--- src/rtl/sn_acc_collect_if.sv ---
// rtl/sn_acc_collect_if.sv - handshake/bus bundle for the SN accumulator collector
//
// Purpose: groups the burst input (i_gen, i_sn_bit), the result handshake
// (o_valid, i_ready) and the result/status outputs of sn_acc_collect.
// Ports (via modports):
//   master : drives i_gen, i_sn_bit, i_ready; observes all o_* signals
//   slave  : the collector itself; consumes i_*, drives o_*
//   i_gen     1            burst-active flag, SN bits valid when 1
//   i_sn_bit  LANES        one SN bit per lane, 1 = up, 0 = down
//   i_ready   1            downstream accepts the held result
//   o_valid   1            held result valid
//   o_result  LANES*OUT_W  signed clamped result, lane 0 in the low bits
//   o_sign    LANES        lane result >= 0
//   o_sat     LANES        lane clamped or accumulator saturated
//   o_busy    1            accumulating
//   o_drop    1            one-cycle pulse when a commit is discarded
interface sn_acc_collect_if #(
  parameter int LANES = 4,
  parameter int OUT_W = 4
);
  logic                     i_gen;
  logic [LANES-1:0]         i_sn_bit;
  logic                     i_ready;
  logic                     o_valid;
  logic [LANES*OUT_W-1:0]   o_result;
  logic [LANES-1:0]         o_sign;
  logic [LANES-1:0]         o_sat;
  logic                     o_busy;
  logic                     o_drop;

  modport master (
    output i_gen, i_sn_bit, i_ready,
    input  o_valid, o_result, o_sign, o_sat, o_busy, o_drop
  );

  modport slave (
    input  i_gen, i_sn_bit, i_ready,
    output o_valid, o_result, o_sign, o_sat, o_busy, o_drop
  );
endinterface

--- src/rtl/sn_acc_collect.sv ---
// rtl/sn_acc_collect.sv - per-lane saturating SN up/down accumulator with single-entry result register
//
// Purpose: counts one stochastic bit per lane per cycle while i_gen is high,
// and when the burst ends commits a clamped signed result plus sign and
// saturation flags into a single-entry valid/ready output register.
// Ports:
//   i_clk_udc  clock, all state on posedge
//   i_rst_udc  asynchronous active-high reset
//   bus        sn_acc_collect_if.slave (i_gen, i_sn_bit, i_ready in;
//              o_valid, o_result, o_sign, o_sat, o_busy, o_drop out)
module sn_acc_collect #(
  parameter int LANES = 4,
  parameter int ACC_W = 6,
  parameter int OUT_W = 4
) (
  input  logic               i_clk_udc,
  input  logic               i_rst_udc,
  sn_acc_collect_if.slave    bus
);

  typedef enum logic {ST_IDLE, ST_ACC} state_t;

  localparam logic signed [ACC_W-1:0] ACC_MAX     = {1'b0, {(ACC_W-1){1'b1}}};
  localparam logic signed [ACC_W-1:0] ACC_MIN     = {1'b1, {(ACC_W-1){1'b0}}};
  localparam logic signed [ACC_W-1:0] ACC_ONE     = {{(ACC_W-1){1'b0}}, 1'b1};
  localparam logic signed [ACC_W-1:0] ACC_NEG_ONE = {ACC_W{1'b1}};
  // Output range expressed at accumulator width so the clamp is a plain signed compare.
  localparam logic signed [ACC_W-1:0] OUT_MAX = {{(ACC_W-OUT_W+1){1'b0}}, {(OUT_W-1){1'b1}}};
  localparam logic signed [ACC_W-1:0] OUT_MIN = {{(ACC_W-OUT_W+1){1'b1}}, {(OUT_W-1){1'b0}}};

  state_t                  state;
  logic signed [ACC_W-1:0] acc [LANES];
  logic [LANES-1:0]        sticky;

  logic                    valid_q;
  logic [LANES*OUT_W-1:0]  result_q;
  logic [LANES-1:0]        sign_q;
  logic [LANES-1:0]        sat_q;
  logic                    busy_q;
  logic                    drop_q;

  logic [OUT_W-1:0]        res_d [LANES];
  logic [LANES-1:0]        clamp_hit;
  logic                    commit;

  // Burst ends when i_gen is seen low while accumulating; that edge's bits are ignored.
  assign commit = (state == ST_ACC) && !bus.i_gen;

  always_comb begin
    for (int l = 0; l < LANES; l++) begin
      res_d[l]     = acc[l][OUT_W-1:0];
      clamp_hit[l] = 1'b0;
      if (acc[l] > OUT_MAX) begin
        res_d[l]     = OUT_MAX[OUT_W-1:0];
        clamp_hit[l] = 1'b1;
      end else if (acc[l] < OUT_MIN) begin
        res_d[l]     = OUT_MIN[OUT_W-1:0];
        clamp_hit[l] = 1'b1;
      end
    end
  end

  always_ff @(posedge i_clk_udc or posedge i_rst_udc) begin
    if (i_rst_udc) begin
      state    <= ST_IDLE;
      for (int l = 0; l < LANES; l++) acc[l] <= '0;
      sticky   <= '0;
      valid_q  <= 1'b0;
      result_q <= '0;
      sign_q   <= '0;
      sat_q    <= '0;
      busy_q   <= 1'b0;
      drop_q   <= 1'b0;
    end else begin
      drop_q <= 1'b0;

      case (state)
        ST_IDLE: begin
          if (bus.i_gen) begin
            // The starting edge's bits already count.
            state  <= ST_ACC;
            busy_q <= 1'b1;
            for (int l = 0; l < LANES; l++)
              acc[l] <= bus.i_sn_bit[l] ? ACC_ONE : ACC_NEG_ONE;
          end
        end
        ST_ACC: begin
          if (bus.i_gen) begin
            for (int l = 0; l < LANES; l++) begin
              if (bus.i_sn_bit[l]) begin
                if (acc[l] == ACC_MAX) sticky[l] <= 1'b1;
                else                   acc[l]    <= acc[l] + ACC_ONE;
              end else begin
                if (acc[l] == ACC_MIN) sticky[l] <= 1'b1;
                else                   acc[l]    <= acc[l] + ACC_NEG_ONE;
              end
            end
          end else begin
            state  <= ST_IDLE;
            busy_q <= 1'b0;
            for (int l = 0; l < LANES; l++) acc[l] <= '0;
            sticky <= '0;
          end
        end
        default: state <= ST_IDLE;
      endcase

      // A held result that is being accepted this edge frees the slot for the new commit.
      if (commit) begin
        if (!valid_q || bus.i_ready) begin
          valid_q <= 1'b1;
          for (int l = 0; l < LANES; l++) begin
            result_q[l*OUT_W +: OUT_W] <= res_d[l];
            sign_q[l]                  <= ~res_d[l][OUT_W-1];
            sat_q[l]                   <= sticky[l] | clamp_hit[l];
          end
        end else begin
          drop_q <= 1'b1;
        end
      end else if (valid_q && bus.i_ready) begin
        valid_q <= 1'b0;
      end
    end
  end

  assign bus.o_valid  = valid_q;
  assign bus.o_result = result_q;
  assign bus.o_sign   = sign_q;
  assign bus.o_sat    = sat_q;
  assign bus.o_busy   = busy_q;
  assign bus.o_drop   = drop_q;

endmodule

--- src/flat_wrapper.sv ---
// flat-port wrapper written by rule: the top's interface ports become plain ports
module sn_acc_collect_flat 
#(
  parameter int LANES = 4,
  parameter int ACC_W = 6,
  parameter int OUT_W = 4
)
  (i_clk_udc, i_rst_udc, bus_i_gen, bus_i_sn_bit, bus_i_ready, bus_o_valid, bus_o_result, bus_o_sign, bus_o_sat, bus_o_busy, bus_o_drop);
  sn_acc_collect_if #(.LANES(LANES), .OUT_W(OUT_W)) bus_i ();
  input  logic i_clk_udc;
  input  logic i_rst_udc;
  input wire logic [$bits(bus_i.i_gen)-1:0] bus_i_gen;
  input wire logic [$bits(bus_i.i_sn_bit)-1:0] bus_i_sn_bit;
  input wire logic [$bits(bus_i.i_ready)-1:0] bus_i_ready;
  output wire logic [$bits(bus_i.o_valid)-1:0] bus_o_valid;
  output wire logic [$bits(bus_i.o_result)-1:0] bus_o_result;
  output wire logic [$bits(bus_i.o_sign)-1:0] bus_o_sign;
  output wire logic [$bits(bus_i.o_sat)-1:0] bus_o_sat;
  output wire logic [$bits(bus_i.o_busy)-1:0] bus_o_busy;
  output wire logic [$bits(bus_i.o_drop)-1:0] bus_o_drop;
  assign bus_i.i_gen = bus_i_gen;
  assign bus_i.i_sn_bit = bus_i_sn_bit;
  assign bus_i.i_ready = bus_i_ready;
  assign bus_o_valid = bus_i.o_valid;
  assign bus_o_result = bus_i.o_result;
  assign bus_o_sign = bus_i.o_sign;
  assign bus_o_sat = bus_i.o_sat;
  assign bus_o_busy = bus_i.o_busy;
  assign bus_o_drop = bus_i.o_drop;
  sn_acc_collect #(.LANES(LANES), .ACC_W(ACC_W), .OUT_W(OUT_W)) u_core (.i_clk_udc(i_clk_udc), .i_rst_udc(i_rst_udc), .bus(bus_i));
endmodule
--- config.mk ---
export PLATFORM = ihp-sg13g2
export DESIGN_NAME = sn_acc_collect_flat
export DESIGN_NICKNAME = d
export VERILOG_FILES = /design/src/rtl/sn_acc_collect_if.sv /design/src/rtl/sn_acc_collect.sv /design/src/flat_wrapper.sv
export SDC_FILE = /design/constraint.sdc
export NUM_CORES = 1
export LEC_CHECK = 0
export BUFFER_PORTS_ARGS = -buffer_cell sg13g2_buf_2
export CORE_MARGIN = 25
export CORE_UTILIZATION = 53
export CTS_CLUSTER_DIAMETER = 60
export CTS_CLUSTER_SIZE = 4
export DETAILED_ROUTE_END_ITERATION = 8
export PLACE_DENSITY = 0.74
export SYNTH_ARGS = -nofsm -noshare
export SYNTH_HDL_FRONTEND = slang
export SYNTH_SLANG_ARGS = --single-unit
--- constraint.sdc ---
create_clock -name i_clk_udc -period 1.7 [get_ports i_clk_udc]
set_input_delay 0.255 -clock i_clk_udc [delete_from_list [all_inputs] [get_ports i_clk_udc]]
set_output_delay 0.255 -clock i_clk_udc [all_outputs]
set_load 0.03 [all_outputs]
* Word level (Yosys, flattened, before mapping)
Cells that the tools add are included.
** Word-level totals
- Flip-flop bits (word level) :: 56
- Word-level logic and storage cells :: 141
** Operators by class
- Add/sub/neg operators :: 8
- Order comparisons :: 8
- Eq/ne operators :: 27
- Mux-type cells :: 57
- Bitwise operators :: 9
- Reduce and logical (&&, ||, !) cells :: 17
** Operators by type and width (number)
- 6-bit two-way mux :: 16
- 6-bit == test (second input constant) :: 8
- 24-bit two-way mux :: 2
- 24-bit one-hot mux with 2 select lines :: 1
- 4-bit two-way mux :: 9
- 4-bit != test (second input constant) :: 8
- 1-bit two-way mux :: 28
- 6-bit by 1-bit adder with 6-bit output (second input constant) :: 4
- 6-bit by 2-bit adder with 6-bit output (second input constant) :: 4
- 6-bit by 4-bit > comparator with 1-bit output (second input constant) :: 4
- 6-bit by 4-bit less-than comparator with 1-bit output (second input constant) :: 4
- 3-bit AND reduction :: 8
- 3-bit by 1-bit != test with 1-bit output (second input constant) :: 4
- 3-bit by 2-bit != test with 1-bit output (second input constant) :: 4
- 2-bit != test (second input constant) :: 3
- 2-bit AND reduction :: 3
- 1-bit inverter :: 5
- 1-bit bitwise OR :: 4
- 1-bit logical AND :: 2
- 1-bit zero test :: 2
- 1-bit one-hot mux with 2 select lines :: 1
- 2-bit nonzero test :: 1
- 1-bit logical OR :: 1

* Longest topological paths before layout
Gate-level depths: netlist of the first run.
- Depth after elaboration :: 5
- Gate-level depth with buffers :: 7
- Depth with buffers taken out :: 5

* Worst setup path after synthesis of the first run
OpenSTA, ideal clock, no wires.
- Kind :: input to register
- Start point :: in bus_i_sn_bit[3]
- End point :: reg u_core.acc[4] in the netlist's numbering
- Library setup time :: 0.140 ns
- Arrival :: 0.949 ns
- Required time :: 1.560 ns
- Setup slack :: 0.611 ns
- Stages on the path :: 5
- Buffers on the path :: 1
- Path through :: nor4_2 and3_1 buf_8 a221oi_1 a221oi_1
** On the way
- Word-level cells in the longest chain between the ends :: 3
- Elaborated cells on any way between the ends :: 8
** Ends and longest elaborated chain
- start, declared :: RTL line flat_wrapper.sv:13 : input wire logic [$bits(bus_i.i_sn_bit)-1:0] bus_i_sn_bit;
- 6-bit two-way mux, on equally long branches :: RTL line sn_acc_collect.sv:90, sn_acc_collect.sv:84
- 24-bit two-way mux, on equally long branches :: RTL line sn_acc_collect.sv:88, sn_acc_collect.sv:79
- 24-bit one-hot mux with 2 select lines :: RTL line sn_acc_collect.sv:77 : case (state)
- end signal, assigned by index :: RTL line sn_acc_collect.sv:84 : acc[l] <= bus.i_sn_bit[l] ? ACC_ONE : ACC_NEG_ONE;
- end signal, assigned by index :: RTL line sn_acc_collect.sv:92 : else acc[l] <= acc[l] + ACC_ONE;
- end signal, assigned by index :: RTL line sn_acc_collect.sv:95 : else acc[l] <= acc[l] + ACC_NEG_ONE;
- end, declared :: RTL line sn_acc_collect.sv:32 : logic signed [ACC_W-1:0] acc [LANES];
Parallel ways exist; a longest one is shown, timed or not. The select of a mux whose other input is x is not followed.
A chain may end at the register's enable or synchronous reset.

* Worst setup path in the final report of the first run
- Start point :: reg u_core.acc[0] in the netlist's numbering
- End point :: reg u_core.acc[5] in the netlist's numbering
** On the way
- Word-level cells in the longest chain between the ends :: 5
- Elaborated cells on any way between the ends :: 12
** Ends and longest elaborated chain
- 6-bit by 1-bit adder with 6-bit output or 6-bit by 2-bit adder with 6-bit output (tied branches) :: RTL line sn_acc_collect.sv:95, sn_acc_collect.sv:92
- 6-bit two-way mux, on equally long branches :: RTL line sn_acc_collect.sv:94, sn_acc_collect.sv:91
- 6-bit two-way mux :: RTL line sn_acc_collect.sv:90 : if (bus.i_sn_bit[l]) begin
- 24-bit two-way mux :: RTL line sn_acc_collect.sv:88 : if (bus.i_gen) begin
- 24-bit one-hot mux with 2 select lines :: RTL line sn_acc_collect.sv:77
Parallel ways exist; a longest one is shown, timed or not. The select of a mux whose other input is x is not followed.

==> metrics.md, run 1 <==
| Metric | Value |
|---|---|
| Core area | ~12000 um2 |
| TritonCTS clock tree | built |
| CP endpoint kind | flop |
| Antenna violations before repair | 0 |
| Vias in the first global route | about 3400 |
| Post-route setup slack | 404.9 ps |
| GP Congestion | 0.4881 |
| Nets | just over 500 |
| Cts hold-fix bufs | 0 |
| Crit path time final | 1295 ps |
| Critical Path RT | about 1800 ps |
| Ant diodes | 0 |
| WS Path Type | flop to flop |
| ANT nets after route | 0 |
| Slew HR | 0.8317 |
| Fin. Hold Viols | 0 |
| Final design area excluding fillers | about 6900 um2 |
| Share of cells above drive strength 1 | 0.1109 |
| Io pins | 35 |
| Worst hold path type | input pin to flop |
| Register bit count reported by yosys | 56 |
| Post-synth cell types | 33 |
| Post-detailed-route via-to-cell ratio | 6.903 |
| First-pass GRT wire length | just over 20000 um |
| Area Overhead vs Synth | 4.429% |
| Max clock buf depth | 2 |
| Worst path cell trace | buf_1 > nor4_2 > and3_1 > a221oi_1 > a221oi_1 |
| CP bufs+invs | 1 |
| Row cnt | 29 |
| Grt ovf | 0 |
| Yosys top cell by area | dfrbpq_1 |
| # DRC | 0 |
| CP max-delay cell | dfrbpq_1 |
| Max-Cap Viols | 0 |
| Initial Utilization | 0.5437 |
| Post-synthesis cell count | around 460 |
| Mapped Nets | 467 |
| Root buf cell | buf_4 |
| Total die area | between 20000 and 30000 um2 |
| Worst vdd ir | 4.884 mV |
| Post-synth design cell area | 6637 um2 |
| GR Util All Layers | 0.06642 |
| Crit-path most repeated cell | a221oi_1 |
| Number of max-fanout violations in the final report | 0 |
| Final worst-path cycle share | 0.7618 |
| Top cells by area, synth | dfrbpq_1 41%, o21ai_1 8.9%, nand2_1 6.0%, a21oi_1 4.5%, a221oi_1 3.7% |
| H-Tree Depth | 3 |
| Fmax | between 0.7 and 0.8 GHz |
| Clock transition at path regs | roughly 50 ps |
| Dominant synthesized flop cell | dfrbpq_1 |
| Biggest cell delay along the critical path | about 240 ps |
| Clock sink count | 56 |
| N_taps | 0 |
| Worst Setup Start Kind | flop |
| Static leakage | roughly 360 nW |
| Setup Skew | between 6 and 7 ps |
| Die Y | 161.9 um |
| Largest net degree at the start of global routing | 9 |
| DPL Wire Length | just under 10000 um |
| Max FO, Critical Path | 7 |
| Pre-CTS setup slack | around 410 ps |
| Initial DRC Count | approximately 340 |
| Final wirelength | 12600 um |
| Worst Path Arrival | 1380 ps |
| # setup viols final | 0 |
| Delay-heaviest family, CP | simple AND/OR/NAND/NOR gates |
| DP Area | 6800 um2 |
| Post-cts gate resize count | 0 |
| RSZ-0062 raised after global routing | no |
| Mean Syn Cell Area | roughly 14 um2 |
| Port Buffer Count | 34 |
| TritonCTS Buffers | 9 |
| Drt pass-1 iters | 5 |
| Die W | ~160 um |
| Worst-Margin Slew | 421.9 ps |
| PwrDens | just under 500 nW/um2 |
| Most common cell after layout, fill and taps aside | o21ai_1 |
| Total number of vias | around 3500 |
| Final setup TNS | 0 ps |
| Most frequent cells in the layout | 65 x o21ai_1, 56 x dfrbpq_1, 55 x nand2_1, 46 x buf_1, 36 x buf_2 |
| Status | finished, final reports clean |
| Top cell type's share of synthesized area | 0.4134 |
| Post-CTS setup buffers | 0 |
| # fillers | about 700 |
| Sequential share of the synthesized area | 0.4134 |
| Ys Warns | 1 |
| Worst skew pair latency | between 200 and 250 ps |
| Wire length per cell | 24.94 um |
| Slew Limit Fails | 0 |
-- per-stage QoR --
step	hold WS [ps]	std cells	util	total power, W
after floorplan	262.5	459	-	0.002732
after global placement	271.5	496	0.5571	0.002907
after detailed placement	274.8	496	0.5571	0.002930
after CTS	140.9	505	0.5678	0.003391
after global routing	125.1	505	0.5678	0.003539
final	154.3	505	0.5678	0.003371
-- worst paths after layout --
kind                                 startpoint  depth (start not counted)  slack, ps                       to
min in group asynchronous             i_rst_udc                          2        350     u_core.bus.o_sign[2]
max in group asynchronous             i_rst_udc                          4        920  u_core.bus.o_result[12]
min                                   bus_i_gen                          1        150             u_core.state
max                               u_core.acc[0]                          5        400            u_core.acc[5]
min reg2reg                u_core.bus.o_sign[1]                          2        280     u_core.bus.o_sign[1]
max reg2reg                       u_core.acc[0]                          5        400            u_core.acc[5]
-- registers in the layout (all words and copies together), names as in the netlist --
register and cells:
u_core.acc 24, u_core.bus.o_result 16, u_core.bus.o_sat 4, u_core.bus.o_sign 4
u_core.sticky 4, u_core.bus.o_busy 1, u_core.bus.o_drop 1, u_core.bus.o_valid 1
u_core.state 1
-- logic make-up after synthesis --
group / share of synthesized area
AO/OA/AOI/OAI: 0.2214
multiplexers: 0.01367
XOR/XNOR: 0.004374
AND/OR/NAND/NOR: 0.2428
buffers and inverters: 0.1044
flip-flops: 0.4134
-- cell type report --
cell class,count,area [um2],share of cell area
Multi-Input combinational cell,327,3201,0.4618
Sequential cell,56,2743,0.3958
Timing Repair Buffer,84,698.5,0.1008
Inverter,29,157.9,0.02277
Clock buffer,9,130.6,0.01885
-- synth_stat cells, drive strengths merged, types with 5 or more instances --
library cell / n
and2: 7
or2: 5
o21ai: 65
and3: 6
nor2b: 5
inv: 29
a221oi: 17
mux2: 5
a22oi: 12
and4: 6
buf: 47
nor4: 8
nand3: 22
a21oi: 33
nand2: 56
nor3: 16
nor2: 30
nand4: 6
dfrbpq: 56
a21o: 16
nand2b: 6
-- power breakdown --
part / total, W / switching, W / internal [W]
Combinational: 0.000743 / 0.000470 / 0.000273
Clock: 0.000468 / 0.000272 / 0.000196
Sequential: 0.00216 / 0.000120 / 0.00204
-- routing by layer --
| metal | wire length [um] | GRT usage | vias to the layer above |
|---|---|---|---|
| Metal1 | - | - | 1749 |
| Metal3 | 5453 | 0.09937 | 118 |
| Metal2 | 6700 | 0.1750 | 1617 |
| Metal4 | 438 | 0 | 2 |
| Metal5 | 2 | 0 | - |
Note: power is estimated with default switching activity, not from simulation.
==> run 2: changes to the inputs <==
- ABC_AREA: default -> 1
- PLACE_DENSITY: 0.74 -> 0.75
- clock period: 1.7 -> 1.3 ns (I/O delays scaled with it)
==> metrics.md, run 2 <==
| Metric | Value |
|---|---|
| Status | finished, final reports clean (unchanged) |
| Final wirelength | 10870 um (was 12600 um) |
| Switching pwr | 0.001094 W (was 0.0008622 W) |
| Most frequent cells in the layout | 57 x inv_1, 56 x nor2_1, 56 x dfrbpq_1, 53 x nand2_1, 49 x a21oi_1 (was 65 x o21ai_1, 56 x dfrbpq_1, 55 x nand2_1, 46 x buf_1, 36 x buf_2) |
| # DRC | 0 (unchanged) |
| Ys Warns | 1 (unchanged) |
| Comb pwr share | 0.218 (was 0.220) |
| Post-cts gate resize count | 0 (unchanged) |
| Worst-Margin Slew | 238.5 ps (was 421.9 ps) |
| Top cells by area, synth | dfrbpq_1 46%, a21oi_1 7.6%, o21ai_1 7.3%, nor2_1 6.8%, nand2_1 6.4% (was dfrbpq_1 41%, o21ai_1 8.9%, nand2_1 6.0%, a21oi_1 4.5%, a221oi_1 3.7%) |
| Static leakage | 293.5 nW (was 356.7 nW) |
| RSZ-0062 raised after global routing | no (unchanged) |
| Max FO, Critical Path | 8 (was 7) |
| ANT nets after route | 0 (unchanged) |
| Worst skew pair latency | 230 ps (was 240 ps) |
| Worst setup path end | u_core.acc[13] (was u_core.acc[5]) |
| Mapped Nets | 439 (was 467) |
| Cts hold-fix bufs | 0 (unchanged) |
| Slew Limit Fails | 0 (unchanged) |
| Slew HR | 0.9049 (was 0.8317) |
| Sequential share of the synthesized area | 0.4593 (was 0.4134) |
| Wire length per cell | 22.10 um (was 24.94 um) |
| Fin. Hold Viols | 0 (unchanged) |
| Hold Slack | 181.0 ps (was 154.3 ps) |
| Total die area | 24390 um2 (was 26210 um2) |
| R2r setup slk | 130 ps (was 400 ps) |
| Critical Path RT | 1400 ps (was 1790 ps) |
| Die W | 156.2 um (was 161.9 um) |
| CP endpoint kind | flop (unchanged) |
| Post-synthesis cell count | 431 (was 459) |
| Root buf cell | buf_4 (unchanged) |
| Max clock buf depth | 2 (unchanged) |
| Sw Share | 0.2513 (was 0.2558) |
| GP Congestion | 0.4993 (was 0.4881) |
| Top post-synthesis cells by count | 59 x inv_1, 56 x dfrbpq_1, 56 x nor2_1 (was 65 x o21ai_1, 56 x dfrbpq_1, 55 x nand2_1) |
| Post-detailed-route via-to-cell ratio | 6.039 (was 6.903) |
| TritonCTS Buffers | 9 (unchanged) |
| First-pass GRT wire length | 17630 um (was 20610 um) |
| Top-count cell post-synth | inv_1 (was o21ai_1) |
| Clock sink count | 56 (unchanged) |
| Grt ovf | 0 (unchanged) |
| H-Tree Depth | 3 (unchanged) |
| Clock transition at path regs | 50 ps (about the same) |
| N_taps | 0 (unchanged) |
| Mean Syn Cell Area | 13.86 um2 (was 14.46 um2) |
| PwrDens | 670.2 nW/um2 (was 486.4 nW/um2) |
| Worst Path Arrival | 1270 ps (was 1380 ps) |
| Area Overhead vs Synth | 8.809% (was 4.429%) |
| Post-route setup slack | 125.9 ps (was 404.9 ps) |
| Register bit count reported by yosys | 56 (unchanged) |
| Seq pwr share | 0.646 (was 0.641) |
| Row cnt | 27 (was 29) |
| Nets | 502 (was 515) |
| Worst Setup Start Kind | flop (unchanged) |
| Drt pass-1 iters | 4 (was 5) |
| Die Y | 156.2 um (was 161.9 um) |
| Antenna violations before repair | 0 (unchanged) |
| Clock power share | 0.135 (was 0.139) |
| Initial Utilization | 0.5542 (was 0.5437) |
| Post-CTS setup buffers | 0 (unchanged) |
| Post-synth design cell area | 5973 um2 (was 6637 um2) |
| Int Pwr | 0.003261 W (was 0.002509 W) |
| Worst R2R Path Depth | 7 (was 5) |
| Top cell type's share of synthesized area | 0.4593 (was 0.4134) |
| Pre-CTS setup slack | 125.1 ps (was 408.2 ps) |
| Final worst-path cycle share | 0.9031 (was 0.7618) |
| Min-Delay Startpoint | bus_i_ready (was bus_i_gen) |
| Post-synth cell types | 26 (was 33) |
| Fmax | 0.8517 GHz (was 0.7722 GHz) |
| Largest net degree at the start of global routing | 9 (unchanged) |
| Max reg flops | 24 (unchanged) |
| Reg2reg start | u_core.acc[12] (was u_core.acc[0]) |
| Vias in the first global route | 2885 (was 3350) |
| Final setup TNS | 0 ps (unchanged) |
| Worst hold path type | input pin to flop (unchanged) |
| WS Path Type | flop to flop (unchanged) |
| Io pins | 35 (unchanged) |
| Worst flop-to-flop path endpoint | u_core.acc[13] (was u_core.acc[5]) |
| Critical path launch point | u_core.acc[12] (was u_core.acc[0]) |
| # setup viols final | 0 (unchanged) |
| DPL Wire Length | 8679 um (was 9887 um) |
| Most common cell after layout, fill and taps aside | inv_1 (was o21ai_1) |
| Placed Cells | 483 (was 496) |
| Total number of vias | 2971 (was 3486) |
| Setup Skew | 3.530 ps (was 6.544 ps) |
| Initial DRC Count | 213 (was 339) |
| Yosys top cell by area | dfrbpq_1 (unchanged) |
| Ant diodes | 0 (unchanged) |
| Dominant synthesized flop cell | dfrbpq_1 (unchanged) |
| Crit path time final | 1174 ps (was 1295 ps) |
| Number of max-fanout violations in the final report | 0 (unchanged) |
| Final std cells w/o fill | 492 (was 505) |
| Core area | 10780 um2 (was 12210 um2) |
| Worst vdd ir | 9.629 mV (was 4.884 mV) |
| TritonCTS clock tree | built (unchanged) |
| Share of cells above drive strength 1 | 0.1301 (was 0.1109) |
| GR Util All Layers | 0.06259 (was 0.06642) |
| Max-Cap Viols | 0 (unchanged) |
| Port Buffer Count | 34 (unchanged) |
| Largest register by flop count | u_core.acc (unchanged) |
-- run 2: changes by cell type in the layout (fill, tap and decap cells not counted), sizes merged, moves of 10 or more --
cell,change
a221oi,-17
inv,+32
buf,-20
nand2b,+10
nor2,+29
o21ai,-17
a21o,-11
a21oi,+19
-- run 2: worst max-delay path: stages (launching register included) --
cell	delay, ps
dfrbpq_1	250
nand3_1	180
nor3_2	130
nand2_2	80
nor3_2	70
o21ai_1	80
buf_1	140
o21ai_1	110
-- run 2: worst min path at each step --
| stage | end | slack [ps] | depth (start not counted) |
|---|---|---|---|
| 3_3_place_gp | u_core.bus.o_sign[0] | 280 | 2 |
| 5_1_grt | u_core.bus.o_drop | 160 | 4 |
| 3_5_place_dp | u_core.bus.o_sign[0] | 280 | 2 |
| 6_report | u_core.bus.o_drop | 180 | 4 |
| 4_1_cts | u_core.bus.o_drop | 160 | 4 |
| 2_1_floorplan | u_core.state | 230 | 0 |
-- run 2: cell type report --
class | instances | area (um2)
clock buffer | 9 | 130.6
sequential | 56 | 2743
inverter | 61 | 339.3
fill | 611 | 4278
timing repair buffer | 64 | 564.3
multi-input combinational | 302 | 2722
-- run 2: metal layers --
metal / GRT usage / wire length, um
Metal2: 0.1648 / 5744
Metal3: 0.09256 / 4580
Metal4: 0.001508 / 521
Metal5: 0 / 28
-- run 2: metrics by stage --
step,util,power (W),area (um2)
after global routing,0.6030,0.004581,6499
after floorplan,-,0.003491,5975
after CTS,0.6024,0.004394,6492
after global placement,0.5902,0.003767,6361
final,0.6030,0.004356,6499
after detailed placement,0.5902,0.003800,6361
-- run 2: cell families after synthesis --
kind of cell / count (synthesis) / synth area share
flops: 56 / 0.4593
simple gates: 175 / 0.2412
xor+xnor: 15 / 0.03645
compound gates: 112 / 0.1771
buf+inv: 73 / 0.08597
-- run 2: power groups by stage --
stage          clock, W  sequential [W]  combinational, W
2_1_floorplan         0         0.00296          0.000526
3_3_place_gp          0         0.00284          0.000931
3_5_place_dp          0         0.00285          0.000954
4_1_cts        0.000618         0.00282          0.000959
5_1_grt        0.000673         0.00285           0.00106
6_report       0.000590         0.00282          0.000950
